Note: the PDK is modified. The flow below ran on IHP SG13G2 with a modified .lib file, in which the cells' delays, pin capacitances and power were randomly rescaled. The results are therefore not those of the original IHP SG13G2. The other PDK files (.lef, .gds, wire RC) are unchanged.

--- src/rtl/fetch_queue_pkg.sv ---
`default_nettype none
//------------------------------------------------------------------------------
// Module   : fetch_queue_pkg
// Purpose  : Shared constants, entry type and pointer-width helper for the queue.
// Revision : 1.0
//------------------------------------------------------------------------------
package fetch_queue_pkg;

   localparam int          FQ_DEPTH_DEFAULT = 4;
   localparam logic [31:0] FQ_NOP_INSTR     = 32'h0000_0000;
   localparam logic [31:0] FQ_PC_RESET      = 32'h0000_3000;

   typedef struct packed {
      logic [31:0] pc;
      logic [31:0] instr;
   } fq_entry_t;

   // A single-entry queue still needs one pointer bit.
   function automatic int fq_ptr_width(input int depth);
      return (depth > 1) ? $clog2(depth) : 1;
   endfunction

endpackage
`default_nettype wire

--- src/rtl/fetch_queue_if.sv ---
`default_nettype none
//------------------------------------------------------------------------------
// Module   : fetch_queue_if
// Purpose  : Fetch-side push, decode-side pop, flush and occupancy signals.
// Revision : 1.0
//------------------------------------------------------------------------------
interface fetch_queue_if #(
   parameter int DEPTH = fetch_queue_pkg::FQ_DEPTH_DEFAULT
);
   localparam int CNT_W = $clog2(DEPTH) + 1;

   logic             in_valid;
   logic [31:0]      in_pc;
   logic [31:0]      in_instr;
   logic             in_ready;
   logic             out_valid;
   logic [31:0]      out_pc;
   logic [31:0]      out_instr;
   logic             out_ready;
   logic             flush;
   logic [CNT_W-1:0] count;

   modport master (
      output in_valid, in_pc, in_instr, out_ready, flush,
      input  in_ready, out_valid, out_pc, out_instr, count
   );

   modport slave (
      input  in_valid, in_pc, in_instr, out_ready, flush,
      output in_ready, out_valid, out_pc, out_instr, count
   );
endinterface
`default_nettype wire

--- src/rtl/fetch_queue_storage.sv ---
`default_nettype none
//------------------------------------------------------------------------------
// Module   : fq_storage
// Purpose  : DEPTH x 64-bit entry array, one write port, one async read port.
// Revision : 1.0
//------------------------------------------------------------------------------
module fq_storage
   import fetch_queue_pkg::*;
#(
   parameter int DEPTH = FQ_DEPTH_DEFAULT,
   parameter int PTR_W = fq_ptr_width(DEPTH)
) (
   input  wire logic             clk,
   input  wire logic             we_i,
   input  wire logic [PTR_W-1:0] waddr_i,
   input  wire fq_entry_t        wdata_i,
   input  wire logic [PTR_W-1:0] raddr_i,
   output      fq_entry_t        rdata_o
);

   fq_entry_t mem_q [DEPTH];

   // No reset: validity is tracked entirely by the pointers and count.
   always_ff @(posedge clk) begin
      if (we_i) begin
         mem_q[waddr_i] <= wdata_i;
      end
   end

   assign rdata_o = mem_q[raddr_i];

endmodule
`default_nettype wire

--- src/rtl/fetch_queue.sv ---
`default_nettype none
//------------------------------------------------------------------------------
// Module   : fetch_queue
// Purpose  : FIFO of {pc, instr} between fetch and decode with flush redirect.
// Revision : 1.0
//------------------------------------------------------------------------------
module fetch_queue
   import fetch_queue_pkg::*;
#(
   parameter int          DEPTH     = FQ_DEPTH_DEFAULT,
   parameter logic [31:0] NOP_INSTR = FQ_NOP_INSTR
) (
   input wire logic        clk,
   input wire logic        reset,
   fetch_queue_if.slave    q
);

   localparam int PTR_W = fq_ptr_width(DEPTH);
   localparam int CNT_W = $clog2(DEPTH) + 1;

   logic [PTR_W-1:0] wr_ptr_q, wr_ptr_d;
   logic [PTR_W-1:0] rd_ptr_q, rd_ptr_d;
   logic [CNT_W-1:0] count_q, count_d;

   logic      w_in_ready;
   logic      w_out_valid;
   logic      w_push;
   logic      w_pop;
   fq_entry_t w_wdata;
   fq_entry_t w_rdata;

   // Handshake qualifiers depend only on count_q, never on out_ready.
   assign w_in_ready  = (count_q < CNT_W'(DEPTH));
   assign w_out_valid = (count_q != '0);
   assign w_push      = q.in_valid && w_in_ready && !q.flush;
   assign w_pop       = w_out_valid && q.out_ready && !q.flush;
   assign w_wdata     = '{pc: q.in_pc, instr: q.in_instr};

   always_comb begin
      wr_ptr_d = wr_ptr_q + PTR_W'(w_push);
      rd_ptr_d = rd_ptr_q + PTR_W'(w_pop);
      count_d  = count_q + CNT_W'(w_push) - CNT_W'(w_pop);
      if (q.flush) begin
         wr_ptr_d = '0;
         rd_ptr_d = '0;
         count_d  = '0;
      end
   end

   always_ff @(posedge clk) begin
      if (reset) begin
         wr_ptr_q <= '0;
         rd_ptr_q <= '0;
         count_q  <= '0;
      end else begin
         wr_ptr_q <= wr_ptr_d;
         rd_ptr_q <= rd_ptr_d;
         count_q  <= count_d;
      end
   end

   fq_storage #(
      .DEPTH (DEPTH),
      .PTR_W (PTR_W)
   ) u_storage (
      .clk     (clk),
      .we_i    (w_push),
      .waddr_i (wr_ptr_q),
      .wdata_i (w_wdata),
      .raddr_i (rd_ptr_q),
      .rdata_o (w_rdata)
   );

   assign q.in_ready  = w_in_ready;
   assign q.out_valid = w_out_valid;
   assign q.out_pc    = w_out_valid ? w_rdata.pc    : 32'h0000_0000;
   assign q.out_instr = w_out_valid ? w_rdata.instr : NOP_INSTR;
   assign q.count     = count_q;

endmodule
`default_nettype wire

--- src/flat_wrapper.sv ---
// flat-port wrapper written by rule: the top's interface ports become plain ports
module fetch_queue_flat import fetch_queue_pkg::*;
#(
   parameter int          DEPTH     = FQ_DEPTH_DEFAULT,
   parameter logic [31:0] NOP_INSTR = FQ_NOP_INSTR
)
  (clk, reset, q_in_valid, q_in_pc, q_in_instr, q_out_ready, q_flush, q_in_ready, q_out_valid, q_out_pc, q_out_instr, q_count);
  fetch_queue_if #(.DEPTH(DEPTH)) q_i ();
  input wire logic clk;
  input wire logic reset;
  input wire logic [$bits(q_i.in_valid)-1:0] q_in_valid;
  input wire logic [$bits(q_i.in_pc)-1:0] q_in_pc;
  input wire logic [$bits(q_i.in_instr)-1:0] q_in_instr;
  input wire logic [$bits(q_i.out_ready)-1:0] q_out_ready;
  input wire logic [$bits(q_i.flush)-1:0] q_flush;
  output wire logic [$bits(q_i.in_ready)-1:0] q_in_ready;
  output wire logic [$bits(q_i.out_valid)-1:0] q_out_valid;
  output wire logic [$bits(q_i.out_pc)-1:0] q_out_pc;
  output wire logic [$bits(q_i.out_instr)-1:0] q_out_instr;
  output wire logic [$bits(q_i.count)-1:0] q_count;
  assign q_i.in_valid = q_in_valid;
  assign q_i.in_pc = q_in_pc;
  assign q_i.in_instr = q_in_instr;
  assign q_i.out_ready = q_out_ready;
  assign q_i.flush = q_flush;
  assign q_in_ready = q_i.in_ready;
  assign q_out_valid = q_i.out_valid;
  assign q_out_pc = q_i.out_pc;
  assign q_out_instr = q_i.out_instr;
  assign q_count = q_i.count;
  fetch_queue #(.DEPTH(DEPTH), .NOP_INSTR(NOP_INSTR)) u_core (.clk(clk), .reset(reset), .q(q_i));
endmodule
--- config.mk ---
export PLATFORM = ihp-sg13g2
export DESIGN_NAME = fetch_queue_flat
export DESIGN_NICKNAME = d
export VERILOG_FILES = /design/src/rtl/fetch_queue_pkg.sv /design/src/rtl/fetch_queue_if.sv /design/src/rtl/fetch_queue_storage.sv /design/src/rtl/fetch_queue.sv /design/src/flat_wrapper.sv
export SDC_FILE = /design/constraint.sdc
export NUM_CORES = 1
export LEC_CHECK = 0
export BUFFER_PORTS_ARGS = -buffer_cell sg13g2_buf_2
export CAP_MARGIN = 20
export CORE_MARGIN = 20
export CORE_UTILIZATION = 55
export DETAILED_ROUTE_END_ITERATION = 8
export LIB_FILES = /design/modified/sg13g2_stdcell_typ_1p20V_25C.lib
export MAX_ROUTING_LAYER = Metal4
export PLACE_DENSITY = 0.78
export SLEW_MARGIN = 20
export SYNTH_ARGS = -nofsm -noshare
export SYNTH_HDL_FRONTEND = slang
export SYNTH_SLANG_ARGS = --single-unit
--- constraint.sdc ---
create_clock -name clk -period 0.86 [get_ports clk]
set_clock_uncertainty 0.05 [all_clocks]
set_input_delay 0.129 -clock clk [delete_from_list [all_inputs] [get_ports clk]]
set_output_delay 0.129 -clock clk [all_outputs]
set_load 0.02 [all_outputs]
--- ihp-sg13g2_excerpts/config.mk ---
# Excerpt of ihp-sg13g2/config.mk
# The design's config.mk overrides what is set with ?=.
export DONT_USE_CELLS += \
sg13g2_lgcp_1 \
sg13g2_sighold \
sg13g2_slgcp_1 \
sg13g2_dfrbp_2
export IO_PLACER_V ?= Metal2
export IO_PLACER_H ?= Metal3
export MIN_ROUTING_LAYER    ?= Metal2
export MAX_ROUTING_LAYER    ?= Metal5
--- ihp-sg13g2_excerpts/tech.lef ---
# Excerpt of ihp-sg13g2/lef/sg13g2_tech.lef
LAYER Metal1
  TYPE ROUTING ;
  DIRECTION HORIZONTAL ;
  PITCH 0.42 ;
  WIDTH 0.16 ;
END Metal1
LAYER Metal2
  TYPE ROUTING ;
  DIRECTION VERTICAL ;
  PITCH 0.48 ;
  WIDTH 0.20 ;
END Metal2
LAYER Metal3
  TYPE ROUTING ;
  DIRECTION HORIZONTAL ;
  PITCH 0.42 ;
  WIDTH 0.20 ;
END Metal3
LAYER Metal4
  TYPE ROUTING ;
  DIRECTION VERTICAL ;
  PITCH 0.48 ;
  WIDTH 0.20 ;
END Metal4
LAYER Metal5
  TYPE ROUTING ;
  DIRECTION HORIZONTAL ;
  PITCH 0.42 ;
  WIDTH 0.20 ;
END Metal5
# Excerpt of ihp-sg13g2/lef/sg13g2_stdcell.lef
SITE CoreSite
  CLASS CORE ;
  SIZE 0.48 BY 3.78 ;
END CoreSite
--- ihp-sg13g2_excerpts/setRC.tcl ---
# Excerpt of ihp-sg13g2/setRC.tcl
# kohm/um and pF/um, for estimates until the routed wires are extracted.
set_layer_rc -layer Metal2 -resistance 2.53519E-03 -capacitance 1.69121E-04
set_layer_rc -layer Metal3 -resistance 1.54329E-03 -capacitance 1.82832E-04
set_layer_rc -layer Metal4 -resistance 6.31424E-04 -capacitance 1.66454E-04
set_layer_rc -layer Metal5 -resistance 6.84051E-04 -capacitance 8.57431E-05
set_wire_rc -signal -resistance 2.07259E-03 -capacitance 1.73072E-04
set_wire_rc -clock -resistance 2.48603E-03 -capacitance 1.44812E-04
--- ihp-sg13g2_excerpts/modified/cells.lib ---
/* Modified .lib (not the original IHP SG13G2 values) */
/* Excerpt of the modified library that the flow read. It holds, for a selection of cell families,
   the type with the most instances after synthesis of run 1. It also covers part of the worst setup
   path after layout of run 1. Some of that path's arcs have their delay table, with only the index
   points near the path's slews and loads. Further tables are examples, with their first few index
   points only. Everything else is left out. */
/* /design/modified/sg13g2_stdcell_typ_1p20V_25C.lib (modified) */
library (sg13g2_stdcell_typ_1p20V_25C) {
  delay_model : table_lookup;
  capacitive_load_unit (1,pf);
  leakage_power_unit : "1pW";
  time_unit : "1ns";
  voltage_unit : "1V";
  input_threshold_pct_fall : 50;
  input_threshold_pct_rise : 50;
  nom_voltage : 1.2;
  output_threshold_pct_fall : 50;
  output_threshold_pct_rise : 50;
  slew_lower_threshold_pct_fall : 20;
  slew_lower_threshold_pct_rise : 20;
  slew_upper_threshold_pct_fall : 80;
  slew_upper_threshold_pct_rise : 80;
  power_lut_template (POWER_7x7ds1) {
    variable_1 : input_transition_time;
    variable_2 : total_output_net_capacitance;
  }
  lu_table_template (TIMING_DELAY_7x7ds1) {
    variable_1 : input_net_transition;
    variable_2 : total_output_net_capacitance;
  }
  power_lut_template (passive_POWER_7x1ds1) {
    variable_1 : input_transition_time;
  }
  cell (sg13g2_a21oi_1) {
    area : 9.072;
    cell_leakage_power : 90.4368;
    pin (Y) {
      direction : "output";
      function : "!((A1*A2)+B1)";
      timing () {
        related_pin : "A1";
        timing_sense : negative_unate;
        timing_type : combinational;
        cell_rise (TIMING_DELAY_7x7ds1) {
          index_1 ("0.0186, 0.0966");
          index_2 ("0.001, 0.0234, 0.039");
          values ( \
            "0.0290843, 0.110796, 0.166616", \
            "0.0450416, 0.13092, 0.187004" \
          );
        }
      }
    }
    pin (A1) {
      direction : "input";
      capacitance : 0.00373726;
    }
    pin (A2) {
      direction : "input";
      capacitance : 0.00378137;
    }
    pin (B1) {
      direction : "input";
      capacitance : 0.00356908;
    }
  }
  cell (sg13g2_and2_1) {
    area : 9.072;
    cell_leakage_power : 92.1987;
    pin (X) {
      direction : "output";
      function : "(A*B)";
      internal_power () {
        related_pin : "B";
        rise_power (POWER_7x7ds1) {
          index_1 ("0.0186, 0.0966, 0.174");
          index_2 ("0.001, 0.0234, 0.039");
          values ( \
            "0.00444992, 0.00467911, 0.00468045", \
            "0.00430952, 0.00451469, 0.00456955", \
            "0.00428395, 0.00445497, 0.00447477" \
          );
        }
      }
    }
    pin (A) {
      direction : "input";
      capacitance : 0.00266969;
    }
    pin (B) {
      direction : "input";
      capacitance : 0.00266293;
    }
  }
  cell (sg13g2_and2_2) {
    area : 10.8864;
    pin (X) {
      direction : "output";
      function : "(A*B)";
      timing () {
        related_pin : "A";
        timing_sense : positive_unate;
        timing_type : combinational;
        cell_fall (TIMING_DELAY_7x7ds1) {
          index_1 ("0.0186, 0.0966, 0.174");
          index_2 ("0.001, 0.0468");
          values ( \
            "0.0355573, 0.068236", \
            "0.0550147, 0.0882315", \
            "0.068364, 0.102623" \
          );
        }
      }
    }
    pin (A) {
      direction : "input";
      capacitance : 0.00266557;
    }
    pin (B) {
      direction : "input";
      capacitance : 0.00268088;
    }
  }
  cell (sg13g2_buf_16) {
    area : 45.36;
    pin (X) {
      direction : "output";
      function : "A";
      timing () {
        related_pin : "A";
        timing_sense : positive_unate;
        timing_type : combinational;
        cell_fall (TIMING_DELAY_7x7ds1) {
          index_1 ("0.0186, 0.0966");
          index_2 ("0.001, 0.3744, 0.624");
          values ( \
            "0.0492359, 0.101057, 0.128943", \
            "0.0781225, 0.130953, 0.158771" \
          );
        }
      }
    }
    pin (A) {
      direction : "input";
      capacitance : 0.0209714;
    }
  }
  cell (sg13g2_buf_8) {
    area : 23.5872;
    cell_leakage_power : 339.418;
    pin (X) {
      direction : "output";
      function : "A";
      timing () {
        related_pin : "A";
        timing_sense : positive_unate;
        timing_type : combinational;
        cell_fall (TIMING_DELAY_7x7ds1) {
          index_1 ("0.0186, 0.0966");
          index_2 ("0.001, 0.1872, 0.312");
          values ( \
            "0.0491718, 0.100296, 0.128156", \
            "0.0781544, 0.130222, 0.158129" \
          );
        }
      }
    }
    pin (A) {
      direction : "input";
      capacitance : 0.0105359;
    }
  }
  cell (sg13g2_dfrbpq_1) {
    area : 48.9888;
    cell_leakage_power : 250.153;
    pin (Q) {
      direction : "output";
      function : "IQ";
    }
    pin (CLK) {
      direction : "input";
      capacitance : 0.0026312;
      internal_power () {
        rise_power (passive_POWER_7x1ds1) {
          index_1 ("0.0186, 0.0966");
          values ( \
            "0.00961072, 0.00927463" \
          );
        }
      }
    }
    pin (D) {
      direction : "input";
      capacitance : 0.00134864;
    }
    pin (RESET_B) {
      direction : "input";
      capacitance : 0.00483233;
    }
    ff (IQ,IQN) {
      clear : "RESET_B'";
      clocked_on : "CLK";
      next_state : "D";
    }
  }
  cell (sg13g2_dfrbpq_2) {
    area : 50.8032;
    pin (Q) {
      direction : "output";
      function : "IQ";
      timing () {
        related_pin : "CLK";
        timing_sense : non_unate;
        timing_type : rising_edge;
        cell_fall (TIMING_DELAY_7x7ds1) {
          index_1 ("0.0186, 0.0966");
          index_2 ("0.001, 0.0468");
          values ( \
            "0.103414, 0.142085", \
            "0.126711, 0.165338" \
          );
        }
      }
    }
    pin (CLK) {
      direction : "input";
      capacitance : 0.00264011;
    }
    pin (D) {
      direction : "input";
      capacitance : 0.00135212;
    }
    pin (RESET_B) {
      direction : "input";
      capacitance : 0.00487418;
    }
    ff (IQ,IQN) {
      clear : "RESET_B'";
      clocked_on : "CLK";
      next_state : "D";
    }
  }
  cell (sg13g2_inv_1) {
    area : 5.4432;
    cell_leakage_power : 39.692;
    pin (Y) {
      direction : "output";
      function : "!(A)";
      timing () {
        related_pin : "A";
        timing_sense : negative_unate;
        timing_type : combinational;
        cell_rise (TIMING_DELAY_7x7ds1) {
          index_1 ("0.0186, 0.0966, 0.174");
          index_2 ("0.001, 0.0234");
          values ( \
            "0.0191252, 0.0789541", \
            "0.0370451, 0.118462", \
            "0.0459971, 0.149758" \
          );
        }
      }
    }
    pin (A) {
      direction : "input";
      capacitance : 0.00355564;
    }
  }
  cell (sg13g2_mux2_1) {
    area : 18.144;
    cell_leakage_power : 234.022;
    pin (X) {
      direction : "output";
      function : "(!S*A0)+(S*A1)";
      timing () {
        related_pin : "A0";
        timing_sense : positive_unate;
        timing_type : combinational;
        cell_rise (TIMING_DELAY_7x7ds1) {
          index_1 ("0.0186, 0.0966, 0.174");
          index_2 ("0.001, 0.0234, 0.039");
          values ( \
            "0.055989, 0.106037, 0.137495", \
            "0.081157, 0.13144, 0.162967", \
            "0.0982836, 0.1492, 0.180828" \
          );
        }
      }
      internal_power () {
        related_pin : "S";
        rise_power (POWER_7x7ds1) {
          index_1 ("0.0186, 0.0966");
          index_2 ("0.001, 0.0234");
          values ( \
            "0.00608144, 0.00633644", \
            "0.00602024, 0.00626231" \
          );
        }
      }
    }
    pin (A0) {
      direction : "input";
      capacitance : 0.00300299;
    }
    pin (A1) {
      direction : "input";
      capacitance : 0.00311538;
    }
    pin (S) {
      direction : "input";
      capacitance : 0.00545433;
    }
  }
  cell (sg13g2_nand4_1) {
    area : 10.8864;
    cell_leakage_power : 56.7745;
    pin (Y) {
      direction : "output";
      function : "!(A*B*C*D)";
      timing () {
        related_pin : "A";
        timing_sense : negative_unate;
        timing_type : combinational;
        cell_rise (TIMING_DELAY_7x7ds1) {
          index_1 ("0.0186, 0.0966, 0.174");
          index_2 ("0.001, 0.0234, 0.039");
          values ( \
            "0.0218035, 0.0726019, 0.107191", \
            "0.0420202, 0.107198, 0.142832", \
            "0.0520573, 0.134787, 0.174395" \
          );
        }
      }
    }
    pin (A) {
      direction : "input";
      capacitance : 0.00292845;
    }
    pin (B) {
      direction : "input";
      capacitance : 0.00307055;
    }
    pin (C) {
      direction : "input";
      capacitance : 0.00308965;
    }
    pin (D) {
      direction : "input";
      capacitance : 0.00305933;
    }
  }
  cell (sg13g2_nor2_1) {
    area : 7.2576;
    cell_leakage_power : 86.2404;
    pin (Y) {
      direction : "output";
      function : "!(A+B)";
      timing () {
        related_pin : "A";
        timing_sense : negative_unate;
        timing_type : combinational;
        cell_rise (TIMING_DELAY_7x7ds1) {
          index_1 ("0.0186, 0.0966, 0.174");
          index_2 ("0.001, 0.0234, 0.039");
          values ( \
            "0.0318804, 0.131417, 0.199649", \
            "0.0498641, 0.15507, 0.223532", \
            "0.0596357, 0.175709, 0.245044" \
          );
        }
      }
    }
    pin (A) {
      direction : "input";
      capacitance : 0.00322312;
    }
    pin (B) {
      direction : "input";
      capacitance : 0.0030942;
    }
  }
  cell (sg13g2_o21ai_1) {
    area : 9.072;
    cell_leakage_power : 75.984;
    pin (Y) {
      direction : "output";
      function : "!((A1+A2)*B1)";
      timing () {
        related_pin : "A1";
        timing_sense : negative_unate;
        timing_type : combinational;
        cell_rise (TIMING_DELAY_7x7ds1) {
          index_1 ("0.0186, 0.0966");
          index_2 ("0.001, 0.0234");
          values ( \
            "0.0387681, 0.129704", \
            "0.055302, 0.148499" \
          );
        }
      }
    }
    pin (A1) {
      direction : "input";
      capacitance : 0.00337155;
    }
    pin (A2) {
      direction : "input";
      capacitance : 0.0033406;
    }
    pin (B1) {
      direction : "input";
      capacitance : 0.00320963;
    }
  }
  cell (sg13g2_or2_1) {
    area : 9.072;
    cell_leakage_power : 117.193;
    pin (X) {
      direction : "output";
      function : "(A+B)";
    }
    pin (A) {
      direction : "input";
      capacitance : 0.00298719;
    }
    pin (B) {
      direction : "input";
      capacitance : 0.00277952;
    }
  }
  cell (sg13g2_or3_2) {
    area : 14.5152;
    pin (X) {
      direction : "output";
      function : "(A+B+C)";
      timing () {
        related_pin : "A";
        timing_sense : positive_unate;
        timing_type : combinational;
        cell_fall (TIMING_DELAY_7x7ds1) {
          index_1 ("0.0186, 0.0966");
          index_2 ("0.001, 0.0468");
          values ( \
            "0.137029, 0.211417", \
            "0.159394, 0.234267" \
          );
        }
      }
    }
    pin (A) {
      direction : "input";
      capacitance : 0.00312868;
    }
    pin (B) {
      direction : "input";
      capacitance : 0.00305106;
    }
    pin (C) {
      direction : "input";
      capacitance : 0.00290002;
    }
  }
  cell (sg13g2_tiehi) {
    area : 7.2576;
    cell_leakage_power : 32.517;
    pin (L_HI) {
      direction : "output";
      function : "1";
    }
  }
  cell (sg13g2_xnor2_1) {
    area : 14.5152;
    cell_leakage_power : 198.662;
    pin (Y) {
      direction : "output";
      function : "!(A^B)";
      timing () {
        related_pin : "A";
        timing_sense : non_unate;
        timing_type : combinational;
        cell_rise (TIMING_DELAY_7x7ds1) {
          index_1 ("0.0186, 0.0966");
          index_2 ("0.001, 0.0234");
          values ( \
            "0.042429, 0.145404", \
            "0.0639115, 0.170495" \
          );
        }
      }
    }
    pin (A) {
      direction : "input";
      capacitance : 0.00787051;
    }
    pin (B) {
      direction : "input";
      capacitance : 0.00712363;
    }
  }
}
# results with the modified .lib
# Word-level counts from Yosys, hierarchy flattened
# Memories as Yosys holds them, arrays and structs flattened. A register that Yosys moved wholly into a read port is not among the register bits.
# Index checks and enable logic that the tools add are counted.
dict set report word_totals {
  ram_bits 256
  in_bits 69
  register_bits 7
  memories 1
  out_inout_bits 69
  elab_cells 21
}
dict set report op_classes {
  magnitude_cmp 1
  muxes 5
  add_sub_neg 4
  n_reduce_logical 7
}
# name words width rd rd_ports_with_merged_regs write_ports line
set memory_table {}
lappend memory_table {u_core.u_storage.mem_q 4 64 1 1 1 fetch_queue_storage.sv:21} ;# fq_entry_t mem_q [DEPTH];
# operator n
set op_table {}
lappend op_table {{32-bit 2-to-1 mux} 2}
lappend op_table {{2-bit by 1-bit adder with 2-bit output} 2}
lappend op_table {{1-bit logical AND} 4}
lappend op_table {{3-bit by 1-bit adder with 3-bit output} 1}
lappend op_table {{3-bit less-than comparator (second input constant)} 1}
lappend op_table {{3-bit nonzero test} 1}
lappend op_table {{3-bit by 1-bit subtractor with 3-bit output} 1}
lappend op_table {{1-bit 2-to-1 mux} 2}
lappend op_table {{2-bit 2-to-1 mux} 1}
lappend op_table {{2-bit OR reduction} 1}
lappend op_table {{1-bit zero test} 1}

# Depth between registers and ports, before layout
# Gate-level depths: netlist of run 1.
dict set report logic_depth {
  depth_word 5
  ltp_mapped 7
  depth_no_buf 4
}

# Modules after synthesis
# From an unflattened synthesis of run 1, not the netlist that was laid out.
dict set report hier_totals {
  hier_cells 746
  hier_area_um2 22335.2
}
# module cells_each area_each_um2 n_inst seq_area_each_um2
set modules_own_cells {}
lappend modules_own_cells {fq_storage 625 20907.3 1 12541.1}
lappend modules_own_cells {fetch_queue 121 1427.9 1 342.9}

# Worst setup path before layout of run 1
# OpenSTA, ideal clock, no wires.
dict set report synth_path {
  path_type {reg-to-output}
  start {reg u_core.count_q[2] (netlist: u_core.q.count[2])}
  end {out q_out_instr[19]}
  path_buffers 4
  t_arrival_ns 0.654
  t_required_ns 0.681
  stages_incl_launch_ff 7
  setup_slack_ns 0.027
  cell_sequence {dfrbpq_1 -> buf_16 -> or3_2 -> buf_2 -> buf_2 -> buf_2 -> and2_1}
}
dict set report synth_via {
  elab_chain_len 2
}
# item line
set synth_rtl {}
lappend synth_rtl {{from (decl)} fetch_queue.sv:23} ;# logic [CNT_W-1:0] count_q, count_d;
lappend synth_rtl {{from (signal assigned)} fetch_queue.sv:58} ;# count_q <= count_d;
lappend synth_rtl {{3-bit nonzero test} fetch_queue.sv:34} ;# assign w_out_valid = (count_q != '0);
lappend synth_rtl {{32-bit 2-to-1 mux} fetch_queue.sv:77} ;# assign q.out_instr = w_out_valid ? w_rdata.instr : NOP_INSTR;
lappend synth_rtl {{to (decl)} flat_wrapper.sv:19} ;# output wire logic [$bits(q_i.out_instr)-1:0] q_out_instr;
# Every way passes these cells.

# Worst setup path after layout of run 1
dict set report layout_path {
  start {reg u_core.count_q[0] (netlist: u_core.q.count[0])}
  end {out q_out_pc[20]}
}
dict set report layout_via {
  elab_chain_len 2
}
# item line
set layout_rtl {}
lappend layout_rtl {{3-bit nonzero test} fetch_queue.sv:34}
lappend layout_rtl {{32-bit 2-to-1 mux} fetch_queue.sv:76} ;# assign q.out_pc = w_out_valid ? w_rdata.pc : 32'h0000_0000;
lappend layout_rtl {{to (decl)} flat_wrapper.sv:18} ;# output wire logic [$bits(q_i.out_pc)-1:0] q_out_pc;
# Every way passes these cells.

# Cells and area after synthesis of run 1, for the excerpt's cell types
# cell n area_um2
set synth_cells_by_type {}
lappend synth_cells_by_type {dfrbpq_1 263 12884.1}
lappend synth_cells_by_type {mux2_1 252 4572.3}
lappend synth_cells_by_type {and2_1 65 589.7}
lappend synth_cells_by_type {buf_8 19 448.2}
lappend synth_cells_by_type {buf_16 8 362.9}
lappend synth_cells_by_type {nor2_1 5 36.3}
lappend synth_cells_by_type {xnor2_1 3 43.5}
lappend synth_cells_by_type {a21oi_1 3 27.2}
lappend synth_cells_by_type {or2_1 3 27.2}
lappend synth_cells_by_type {inv_1 3 16.3}
lappend synth_cells_by_type {or3_2 2 29.0}
lappend synth_cells_by_type {nand4_1 2 21.8}
lappend synth_cells_by_type {o21ai_1 1 9.1}
lappend synth_cells_by_type {tiehi 1 7.3}
lappend synth_cells_by_type {{types not in the excerpt (18)} 120 3091.7}
lappend synth_cells_by_type {{all cells} 750 22166.5}

# Slew, load and delay along the final worst setup path of run 1
# With extracted wires. A load is pins plus wire; the timer also models wire resistance, so a delay can differ from the table's value at that load.
dict set report layout_path_start {
  path_type {reg-to-output}
  launch_clock_arrival_ns 0.2388
}
# cell arc edges input_wire_delay_ns input_slew_ns output_load_pF cell_delay_ns
set layout_arcs {}
lappend layout_arcs {dfrbpq_2 {CLK to Q} {rise to fall} 0.0000 0.0186 0.0088 0.1100}
lappend layout_arcs {or3_2 {A to X} {fall to fall} 0.0001 0.0171 0.0336 0.1894}
lappend layout_arcs {buf_8 {A to X} {fall to fall} 0.0002 0.0743 0.0948 0.0934}
lappend layout_arcs {buf_16 {A to X} {fall to fall} 0.0023 0.0411 0.0286 0.0614}
lappend layout_arcs {buf_16 {A to X} {fall to fall} 0.0003 0.0171 0.0541 0.0558}
lappend layout_arcs {and2_2 {A to X} {fall to fall} 0.0004 0.0198 0.0180 0.0478}
lappend layout_arcs {buf_8 {A to X} {fall to fall} 0.0003 0.0216 0.0244 0.0566}
dict set report layout_path_end {
  t_arrival_ns 0.8572
  t_required_ns 0.6810
  setup_slack_ns -0.1762
}

# results with the modified .lib
==> results.txt, run 1 <==
Wirelength per Cell: 30.7 um
Slew HR: 0.939
Vias in the first global route: 8129
Hold endpoint: u_core.q.count[2]
Die W: 241 um
TritonCTS clock tree: built
FF-to-FF setup slack: -0.04 ns
Post-detail-place hpwl: 27600 um
Tot GR Track Use: 0.125
Drt initial violations: 337
Yosys Warn Count: 1
Area grow syn2layout: 38.6%
Worst-path clk slew: 0.02 ns
Nets: 1377
Main synth FF type: dfrbpq_1
Post-synth top area share: 0.581
Final period utilization: 1.20
Site row count: 52
Crit-path leading delay family: buffers and inverters
Ant diodes: 0
Clock Path Buffers: 3
Global-route wire length before repair: 61000 um
Die area: 0.0580 mm2
Metal2 Wirelength: 24000 um
Crit path DAT: 0.86 ns
Total Wirelength: 40300 um
Metal4 routed WL: 412 um
Pins over their fanout limit: 0
Total power: 27900 uW
Cts bufs inserted: 42
Clock Latency Late Sink: 0.24 ns
PortBufs: 137
Drt drc: 0
Drt pass-1 iters: 4
Core area: 0.0393 mm2
Hold Path Origin: reset
Kind of start point of the critical path: flop
Die height: 241 um
Worst setup path category: reg -> out
Well Taps: 0
Placed cell count: 1184
Least-Margin Pin Slew: 0.152 ns
Most frequent cell after synthesis: dfrbpq_1
Top cells by area, synth: dfrbpq_1 58%, mux2_1 21%, mux4_1 11%, and2_1 2.7%, buf_8 2.0%
Hold Crit Class: in -> reg
CP endpoint kind: output port
# IOs: 138
RSZ-0062 raised after global routing: true
Required time of the critical path: 0.68 ns
Post-synthesis sequential area ratio: 0.581
Failing checks: negative setup slack
Initial Util: 0.563
Reg2reg path depth: 7
Cells along the critical path: or3_2 > buf_8 > buf_16 > buf_16 > and2_2 > buf_8
Max-cap viol count: 0
Gate Count Post-Synth: 750
CP startpoint: u_core.q.count[0]
Clock sinks: 263
Worst r2r dst: u_core.u_storage.mem_q[2][35]
Fin cells: 1314
Vias: 7262
Pre-CTS WS: -0.0411 ns
Setup ws final: -0.176 ns
Hold Vio Cnt, Final: 0
Mean Syn Cell Area: 29.6 um2
Peak Freq: 965 MHz
Antenna Nets Post-Route: 0
Final instance area: 0.0307 mm2
Final estimated routing congestion in global placement: 0.645
Crit path time final: 1.04 ns
Leakage: 0.513 uW
CP Buf/Inv Count: 4
Hold path cells: 3
Post-Syn Area: 0.0222 mm2
Crit-path max cell delay: 0.19 ns
Max VDD drop: 0.0166 V
Largest net degree at the start of global routing: 9
Post-synthesis register bit count: 263
Gr ovfl total: 0
Share of cells above drive strength 1: 0.253
DR vias/cell: 5.53
Final setup vio count: 166
Max FO, Critical Path: 8
Synth area leader: dfrbpq_1
Synth cell count leaders: 263 x dfrbpq_1, 252 x mux2_1, 65 x and2_1
Final Max Slew Viols: 0
Slowest cell on crit path: or3_2
Placed cell area: 0.0256 mm2
H-Tree Depth: 3
PD cells: 906 mW/mm2
Reg-to-reg startpoint: u_core.q.count[2]
Status: finished with violations
Routed wl Metal3: 15800 um
Initial antenna violation count: 0
Yosys cell types: 32
Root Buffer: buf_8
kinds of logic after synthesis:
family | Yosys count | synth area share
AND/OR/NAND/NOR | 90 | 0.0377
buffers and inverters | 61 | 0.0521
multiplexers | 321 | 0.321
other | 1 | 0.000327
AO/OA/AOI/OAI | 8 | 0.00401
XOR/XNOR | 6 | 0.00393
flip-flops | 263 | 0.581
per-layer routing:
| metal | share of wire | track usage | up-vias |
|---|---|---|---|
| Metal3 | 0.39 | 0.128 | 62 |
| Metal4 | 0.010 | 0.000901 | 0 |
| Metal5 | 0 | - | - |
| Metal1 | - | - | 3896 |
| Metal2 | 0.60 | 0.245 | 3304 |
worst reg2reg max path: stages, from the launching register on:
cell and delay (ns):
dfrbpq_2 0.11, buf_2 0.07, nor2_2 0.08, nand2_2 0.06, or3_2 0.18, buf_4 0.10
buf_4 0.09, mux2_1 0.09
state kept, by name, indices dropped and copies added (netlist names):
| signal | flops |
|---|---|
| u_core.wr_ptr_q | 2 |
| u_core.rd_ptr_q | 2 |
| u_core.u_storage.mem_q | 256 |
| u_core.q.count | 3 |
timing repair:
action	in CTS	in global routing
pin swaps	6	20
hold buffers	65	0
setup buffers	8	8
hold endpoints to repair	256	0
endpoints found under the setup margin	65	100
gates resized for setup	112	79
per-stage QoR:
step	setup TNS (ns)	hold slack [ns]	utilization
floorplan	0	0.142	-
global placement	-0.189	0.147	0.650
detailed placement	-1.66	0.148	0.650
CTS	-11.97	0.0375	0.767
global route	-22.23	0.0507	0.781
finish	-10.43	0.0642	0.781
how the worst max path moves through the flow:
| stage | cells after the start | slack, ns | endpoint |
|---|---|---|---|
| after CTS | 6 | -0.21 | q_out_pc[3] |
| final | 6 | -0.18 | q_out_pc[20] |
| after detailed placement | 6 | -0.04 | q_out_pc[26] |
| after global routing | 6 | -0.25 | q_out_pc[0] |
| after global placement | 7 | -0.01 | u_core.u_storage.mem_q[2][34] |
| after floorplan | 6 | 0.03 | q_out_instr[19] |
cells in the final DEF, fill, tap and decap left out, drive strengths merged, types with 6 or more instances in the layout:
cell         synthesis  final
buf                 58    295
and2                65     65
dlygate4sd3          0     65
mux4                64     64
dfrbpq             263    263
tiehi                1    263
nor2                 6      6
mux2               257    257
cell type report:
| class | instances | area [um2] |
|---|---|---|
| sequential | 263 | 12900 |
| fill | 1277 | 8610 |
| multi-input combinational | 425 | 8190 |
| timing repair buffer | 310 | 5690 |
| clock buffer | 50 | 2030 |
| tie | 263 | 1910 |
| inverter | 3 | 18.1 |
power breakdown:
part	internal, uW	switching [uW]
logic	1380	1090
clock network	4210	3890
registers	16600	718
Note: power is estimated with default switching activity, not from simulation.
==> inputs of run 2 (changes only) <==
--- a/config.mk
+++ b/config.mk
@@ -11,7 +11,6 @@
 export CORE_UTILIZATION = 55
 export DETAILED_ROUTE_END_ITERATION = 8
 export LIB_FILES = /design/modified/sg13g2_stdcell_typ_1p20V_25C.lib
-export MAX_ROUTING_LAYER = Metal4
 export PLACE_DENSITY = 0.78
 export SLEW_MARGIN = 20
 export SYNTH_ARGS = -nofsm -noshare
# results with the modified .lib
==> run 2 against run 1 <==
The flow still finishes with violations (negative setup slack). Via count barely moved. Combinational power barely moved. Fmax barely moved. Register-to-register slack barely moved. First-iteration DRC count fell by 7.7%. Routed wire length fell by 0.54%. Cell area rose by 0.15%.
==> results.txt, run 2 (same netlist as run 1, synthesis figures left out) <==
Largest net degree at the start of global routing: 9 (unchanged)
H-Tree Depth: 3 (unchanged)
TritonCTS clock tree: built
Max VDD drop: 0.0165 V (-0.14%)
CP endpoint kind: output port
Die area: 0.0580 mm2 (unchanged)
Wirelength per Cell: 30.5 um (-0.61%)
WHS: 0.0615 ns (-0.00269 ns)
Gr ovfl total: 0 (unchanged)
PortBufs: 137 (unchanged)
Pre-CTS WS: -0.0411 ns (unchanged)
Reg with most FFs: u_core.u_storage.mem_q
Setup ws final: -0.176 ns (-0.0000430 ns)
Max-cap viol count: 0 (unchanged)
Total Wirelength: 40100 um (-0.54%)
Post-detail-place hpwl: 27600 um (unchanged)
Die W: 241 um (unchanged)
Crit path DAT: 0.86 ns (about the same)
Root Buffer: buf_8
Int Pwr: 22200 uW (about the same)
Vias in the first global route: 8098 (-0.38%)
Pins over their fanout limit: 0 (unchanged)
Combinational share of power: 0.088 (about the same)
Leakage: 0.511 uW (-0.38%)
Tot GR Track Use: 0.0901 (-0.0348)
Clock power share: 0.291 (about the same)
Reg-to-reg startpoint: u_core.q.count[2]
Slew HR: 0.940 (about the same)
Hold Vio Cnt, Final: 0 (unchanged)
Clock Path Buffers: 3 (unchanged)
Drt pass-1 iters: 4 (unchanged)
Sequential cell area: 0.0129 mm2 (unchanged)
Worst setup path category: reg -> out
Clock sinks: 263 (unchanged)
Well Taps: 0 (unchanged)
Hold Path Origin: reset
CP startpoint: u_core.q.count[0]
Drt drc: 0 (unchanged)
Cts bufs inserted: 42 (unchanged)
Die height: 241 um (unchanged)
Core area: 0.0393 mm2 (unchanged)
Max FO, Critical Path: 8 (unchanged)
Final period utilization: 1.20 (about the same)
Hold Crit Class: in -> reg
Clock Latency Late Sink: 0.24 ns (about the same)
Vias: 7260 (-0.028%)
NetSw: 5690 uW (about the same)
Ant diodes: 0 (unchanged)
Initial Util: 0.563 (unchanged)
Status: finished with violations
Most common cell after layout, fill and taps aside: tiehi
Leading cell types in the layout, fill and taps excluded: 263 x tiehi, 260 x dfrbpq_1, 252 x mux2_1
Nets: 1378 (+0.073%)
Peak Freq: 965 MHz (about the same)
Least-Margin Pin Slew: 0.151 ns (-0.00112 ns)
Site row count: 52 (unchanged)
Global-route wire length before repair: 60700 um (-0.44%)
Worst-path clk slew: 0.02 ns (about the same)
Initial antenna violation count: 0 (unchanged)
Sw frac: 0.204 (about the same)
Area grow syn2layout: 38.9%
Crit path time final: 1.04 ns (+0.0000430 ns)
Drt initial violations: 311 (-7.7%)
Final Max Slew Viols: 0 (unchanged)
Fillers: 1284 (+0.55%)
Share of cells above drive strength 1: 0.253 (+0.000568)
Kind of start point of the critical path: flop
# IOs: 138 (unchanged)
PD cells: 905 mW/mm2 (-0.17%)
Failing checks: negative setup slack
Max reg flops: 256 (unchanged)
DR vias/cell: 5.52 (-0.10%)
RSZ-0062 raised after global routing: true
Seq pwr share: 0.621 (about the same)
Total power: 27900 uW (about the same)
Final setup vio count: 96 (-42%)
Required time of the critical path: 0.68 ns (about the same)
Antenna Nets Post-Route: 0 (unchanged)
Final estimated routing congestion in global placement: 0.520 (-19%)
Combined area of the multi-input logic cells: 0.00819 mm2 (unchanged)
==> run 2: cell count changes in the layout (fill, tap and decap cells not counted) <==
cell and change:
buf_8 -1, buf_4 +3, buf_2 -2, buf_16 +1
==> run 2: cell type report <==
type / instances / share of cell area
tie: 263 / 0.0620
clock buffer: 50 / 0.0661
inverter: 3 / 0.000589
sequential: 263 / 0.419
timing repair buffer: 311 / 0.186
multi-input combinational: 425 / 0.266
==> run 2: repair_timing <==
| action | 4_1_cts | 5_1_grt |
|---|---|---|
| pin swaps | 6 | 17 |
| hold buffers | 65 | 0 |
| setup buffers | 8 | 9 |
| setup endpoints to repair | 65 | 97 |
| endpoints found under the hold margin | 256 | 0 |
| gates resized for setup | 112 | 78 |
==> run 2: worst paths after layout <==
| kind | end | slack (ns) | cells past startpoint |
|---|---|---|---|
| worst max-delay path | q_out_pc[20] | -0.18 | 6 |
| worst min-delay path | u_core.q.count[2] | 0.06 | 3 |
| worst max register to register | u_core.u_storage.mem_q[2][35] | -0.03 | 7 |
| worst min register to register | u_core.u_storage.mem_q[0][2] | 0.15 | 1 |
==> run 2: metrics by stage <==
stage / cells / util / instance area (um2) / setup TNS (ns)
finish: 1315 / 0.782 / 30800 / -9.86
floorplan: 1012 / - / 24100 / 0
global placement: 1183 / 0.650 / 25600 / -0.189
global route: 1315 / 0.782 / 30800 / -20.36
CTS: 1307 / 0.767 / 30200 / -11.97
detailed placement: 1184 / 0.650 / 25600 / -1.66
==> run 2: power groups by stage <==
stage | logic [uW] | registers (uW) | clock network, uW
final | 2460 | 17300 | 8100
after detailed placement | 2030 | 17300 | 0
after global placement | 1960 | 17300 | 0
after floorplan | 1490 | 17100 | 0
after global routing | 2700 | 17400 | 8620
after CTS | 2390 | 17300 | 8150
==> run 2: worst max-delay path: stages, from the launching register on <==
cell and delay [ns]:
dfrbpq_2 0.11, or3_2 0.19, buf_8 0.09, buf_16 0.06
buf_16 0.06, and2_2 0.05, buf_8 0.06
==> run 2: per-layer routing <==
metal	vias up	global-route usage	wire (um)
Metal5	-	0	0
Metal4	0	0	402
Metal3	77	0.128	15700
Metal2	3286	0.245	23900
Metal1	3897	-	-
==> inputs of run 3 (changes only) <==
--- a/config.mk
+++ b/config.mk
@@ -11,7 +11,8 @@
 export CORE_UTILIZATION = 55
 export DETAILED_ROUTE_END_ITERATION = 8
 export LIB_FILES = /design/modified/sg13g2_stdcell_typ_1p20V_25C.lib
-export PLACE_DENSITY = 0.78
+export MAX_ROUTING_LAYER = Metal4
+export PLACE_DENSITY = 0.77
 export SLEW_MARGIN = 20
 export SYNTH_ARGS = -nofsm -noshare
 export SYNTH_HDL_FRONTEND = slang
# results with the modified .lib
==> run 3 against run 2 <==
The flow still finishes with violations (negative setup slack). Cell area is 1.4% lower. Combinational power is 5% lower. Total power is 0.66% lower. Critical path depth stayed put. Cell count hardly changed. First-iteration DRC count is 13% lower. Register-to-register slack hardly changed. Clock power hardly changed. Setup slack better by 0.019 ns. Largest cell class unchanged.
==> results.txt, run 3 (same netlist as run 1, synthesis figures left out) <==
Status: finished with violations
Failing checks: negative setup slack
PortBufs: 137 (unchanged)
PD cells: 912 mW/mm2 (+0.78%)
Ant diodes: 0 (unchanged)
Site row count: 52 (unchanged)
Setup ws final: -0.158 ns (+0.0187 ns)
Well Taps: 0 (unchanged)
Placed cell count: 1187 (+0.25%)
Post-detail-place hpwl: 27900 um (+0.94%)
Hold path cells: 3 (unchanged)
CP endpoint kind: output port
Final Max Slew Viols: 0 (unchanged)
Cts bufs inserted: 42 (unchanged)
Die height: 241 um (unchanged)
Hold Path Origin: reset
Total Wirelength: 38600 um (-3.7%)
Clock Latency Late Sink: 0.24 ns (about the same)
Final estimated routing congestion in global placement: 0.639 (+23%)
Hold Crit Class: in -> reg
Core area: 0.0393 mm2 (unchanged)
Slew HR: 0.926 (-0.0138)
Total power: 27700 uW (-0.66%)
Leading cell types in the layout, fill and taps excluded: 263 x tiehi, 260 x dfrbpq_1, 252 x mux2_1
Peak Freq: 983 MHz (+1.8%)
Fillers: 1321 (+2.9%)
Worst-path clk slew: 0.02 ns (about the same)
Tot GR Track Use: 0.120 (+0.0297)
Initial Util: 0.563 (unchanged)
Crit path DAT: 0.84 ns (-0.02 ns)
Metal2 Wirelength: 22500 um (-6.1%)
Leakage: 0.516 uW (+0.83%)
H-Tree Depth: 3 (unchanged)
Vias in the first global route: 8161 (+0.78%)
Drt initial violations: 271 (-13%)
Wirelength per Cell: 29.3 um (-3.8%)
Area grow syn2layout: 36.9%
Final core utilization: 0.771 (-0.0111)
Most common cell after layout, fill and taps aside: tiehi
Share of cells above drive strength 1: 0.230 (-0.0230)
Max VDD drop: 0.0145 V (-12%)
Nets: 1379 (+0.073%)
Worst r2r dst: u_core.u_storage.mem_q[2][32]
RSZ-0062 raised after global routing: true
Initial antenna violation count: 0 (unchanged)
Worst setup path category: reg -> out
Fin cells: 1316 (+0.076%)
Max FO, Critical Path: 5 (-3)
Die area: 0.0580 mm2 (unchanged)
Routed wl Metal3: 15900 um (+1.1%)
Max reg flops: 256 (unchanged)
Root Buffer: buf_8
Final period utilization: 1.18 (-0.0218)
Reg with most FFs: u_core.u_storage.mem_q
Metal4 routed WL: 204 um (-49%)
Global-route wire length before repair: 58800 um (-3.2%)
Crit path time final: 1.02 ns (-0.0187 ns)
Max layer used: Metal4
Kind of start point of the critical path: flop
Reg-to-reg startpoint: u_core.q.count[2]
Gr ovfl total: 0 (unchanged)
Vias: 7195 (-0.90%)
Drt pass-1 iters: 4 (unchanged)
Pins over their fanout limit: 0 (unchanged)
Least-Margin Pin Slew: 0.185 ns (+0.0347 ns)
Max-cap viol count: 0 (unchanged)
Reg2reg path depth: 7 (unchanged)
Required time of the critical path: 0.68 ns (about the same)
Clock sinks: 263 (unchanged)
# IOs: 138 (unchanged)
Hold Vio Cnt, Final: 0 (unchanged)
Drt drc: 0 (unchanged)
Largest net degree at the start of global routing: 9 (unchanged)
Hold endpoint: u_core.q.count[0]
TritonCTS clock tree: built
Clock Path Buffers: 3 (unchanged)
DR vias/cell: 5.47 (-0.97%)
Final setup vio count: 105 (+9.4%)
Final setup TNS: -8.82 ns (+1.04 ns)
FF-to-FF setup slack: -0.02 ns (about the same)
Die W: 241 um (unchanged)
Antenna Nets Post-Route: 0 (unchanged)
==> run 3: changes by cell type in the layout (fill, tap and decap cells not counted), sizes merged <==
| cell | previous run | this run |
|---|---|---|
| buf | 296 | 297 |
==> run 3: worst max-delay path, stage by stage (launching register included) <==
cell and delay (ns):
dfrbpq_1 0.11, or3_2 0.15, buf_4 0.08, buf_8 0.07, buf_2 0.07, and2_1 0.04, buf_2 0.07
==> run 3: final cells by class <==
class                      count  area, um2  share of cell area
clock buffer                  50       2030              0.0670
tie                          263       1910              0.0629
multi-input combinational    425       8140               0.268
inverter                       3       16.3            0.000538
sequential                   263      12900               0.425
timing repair buffer         312       5350               0.176
==> run 3: metrics by stage <==
stage	instance area (um2)	setup WS (ns)	hold WS, ns
4_1_cts	29400	-0.184	0.0403
2_1_floorplan	24100	0.0274	0.142
3_5_place_dp	25600	-0.0229	0.148
3_3_place_gp	25600	-0.0121	0.147
5_1_grt	30300	-0.240	0.0490
6_report	30300	-0.158	0.0612
==> run 3: how the worst max path moves through the flow <==
stage,end,from,cells after the start
after floorplan,q_out_instr[19],u_core.q.count[2],6
after global placement,u_core.u_storage.mem_q[3][58],q_flush,6
after detailed placement,u_core.u_storage.mem_q[0][22],q_flush,7
after CTS,q_out_pc[22],u_core.q.count[0],6
after global routing,q_out_instr[17],u_core.q.count[0],6
final,q_out_pc[22],u_core.q.count[0],6
==> run 3: layer usage <==
metal | up-vias | global-route usage
Metal4 | 0 | 0.000675
Metal2 | 3275 | 0.226
Metal3 | 31 | 0.130
Metal1 | 3889 | -
Metal5 | - | -
==> run 3: report_power, final <==
group / internal (uW) / switching [uW]
logic: 1320 / 1020
registers: 16600 / 696
clock network: 4210 / 3860
==> run 3: timing repair <==
| action | in CTS | in global routing |
|---|---|---|
| hold buffers | 65 | 0 |
| setup buffers | 8 | 6 |
| endpoints found under the hold margin | 256 | 0 |
| endpoints found under the setup margin | 66 | 265 |
| resized for setup | 68 | 63 |
| cloned | 0 | 0 |
| pin swaps | 4 | 3 |
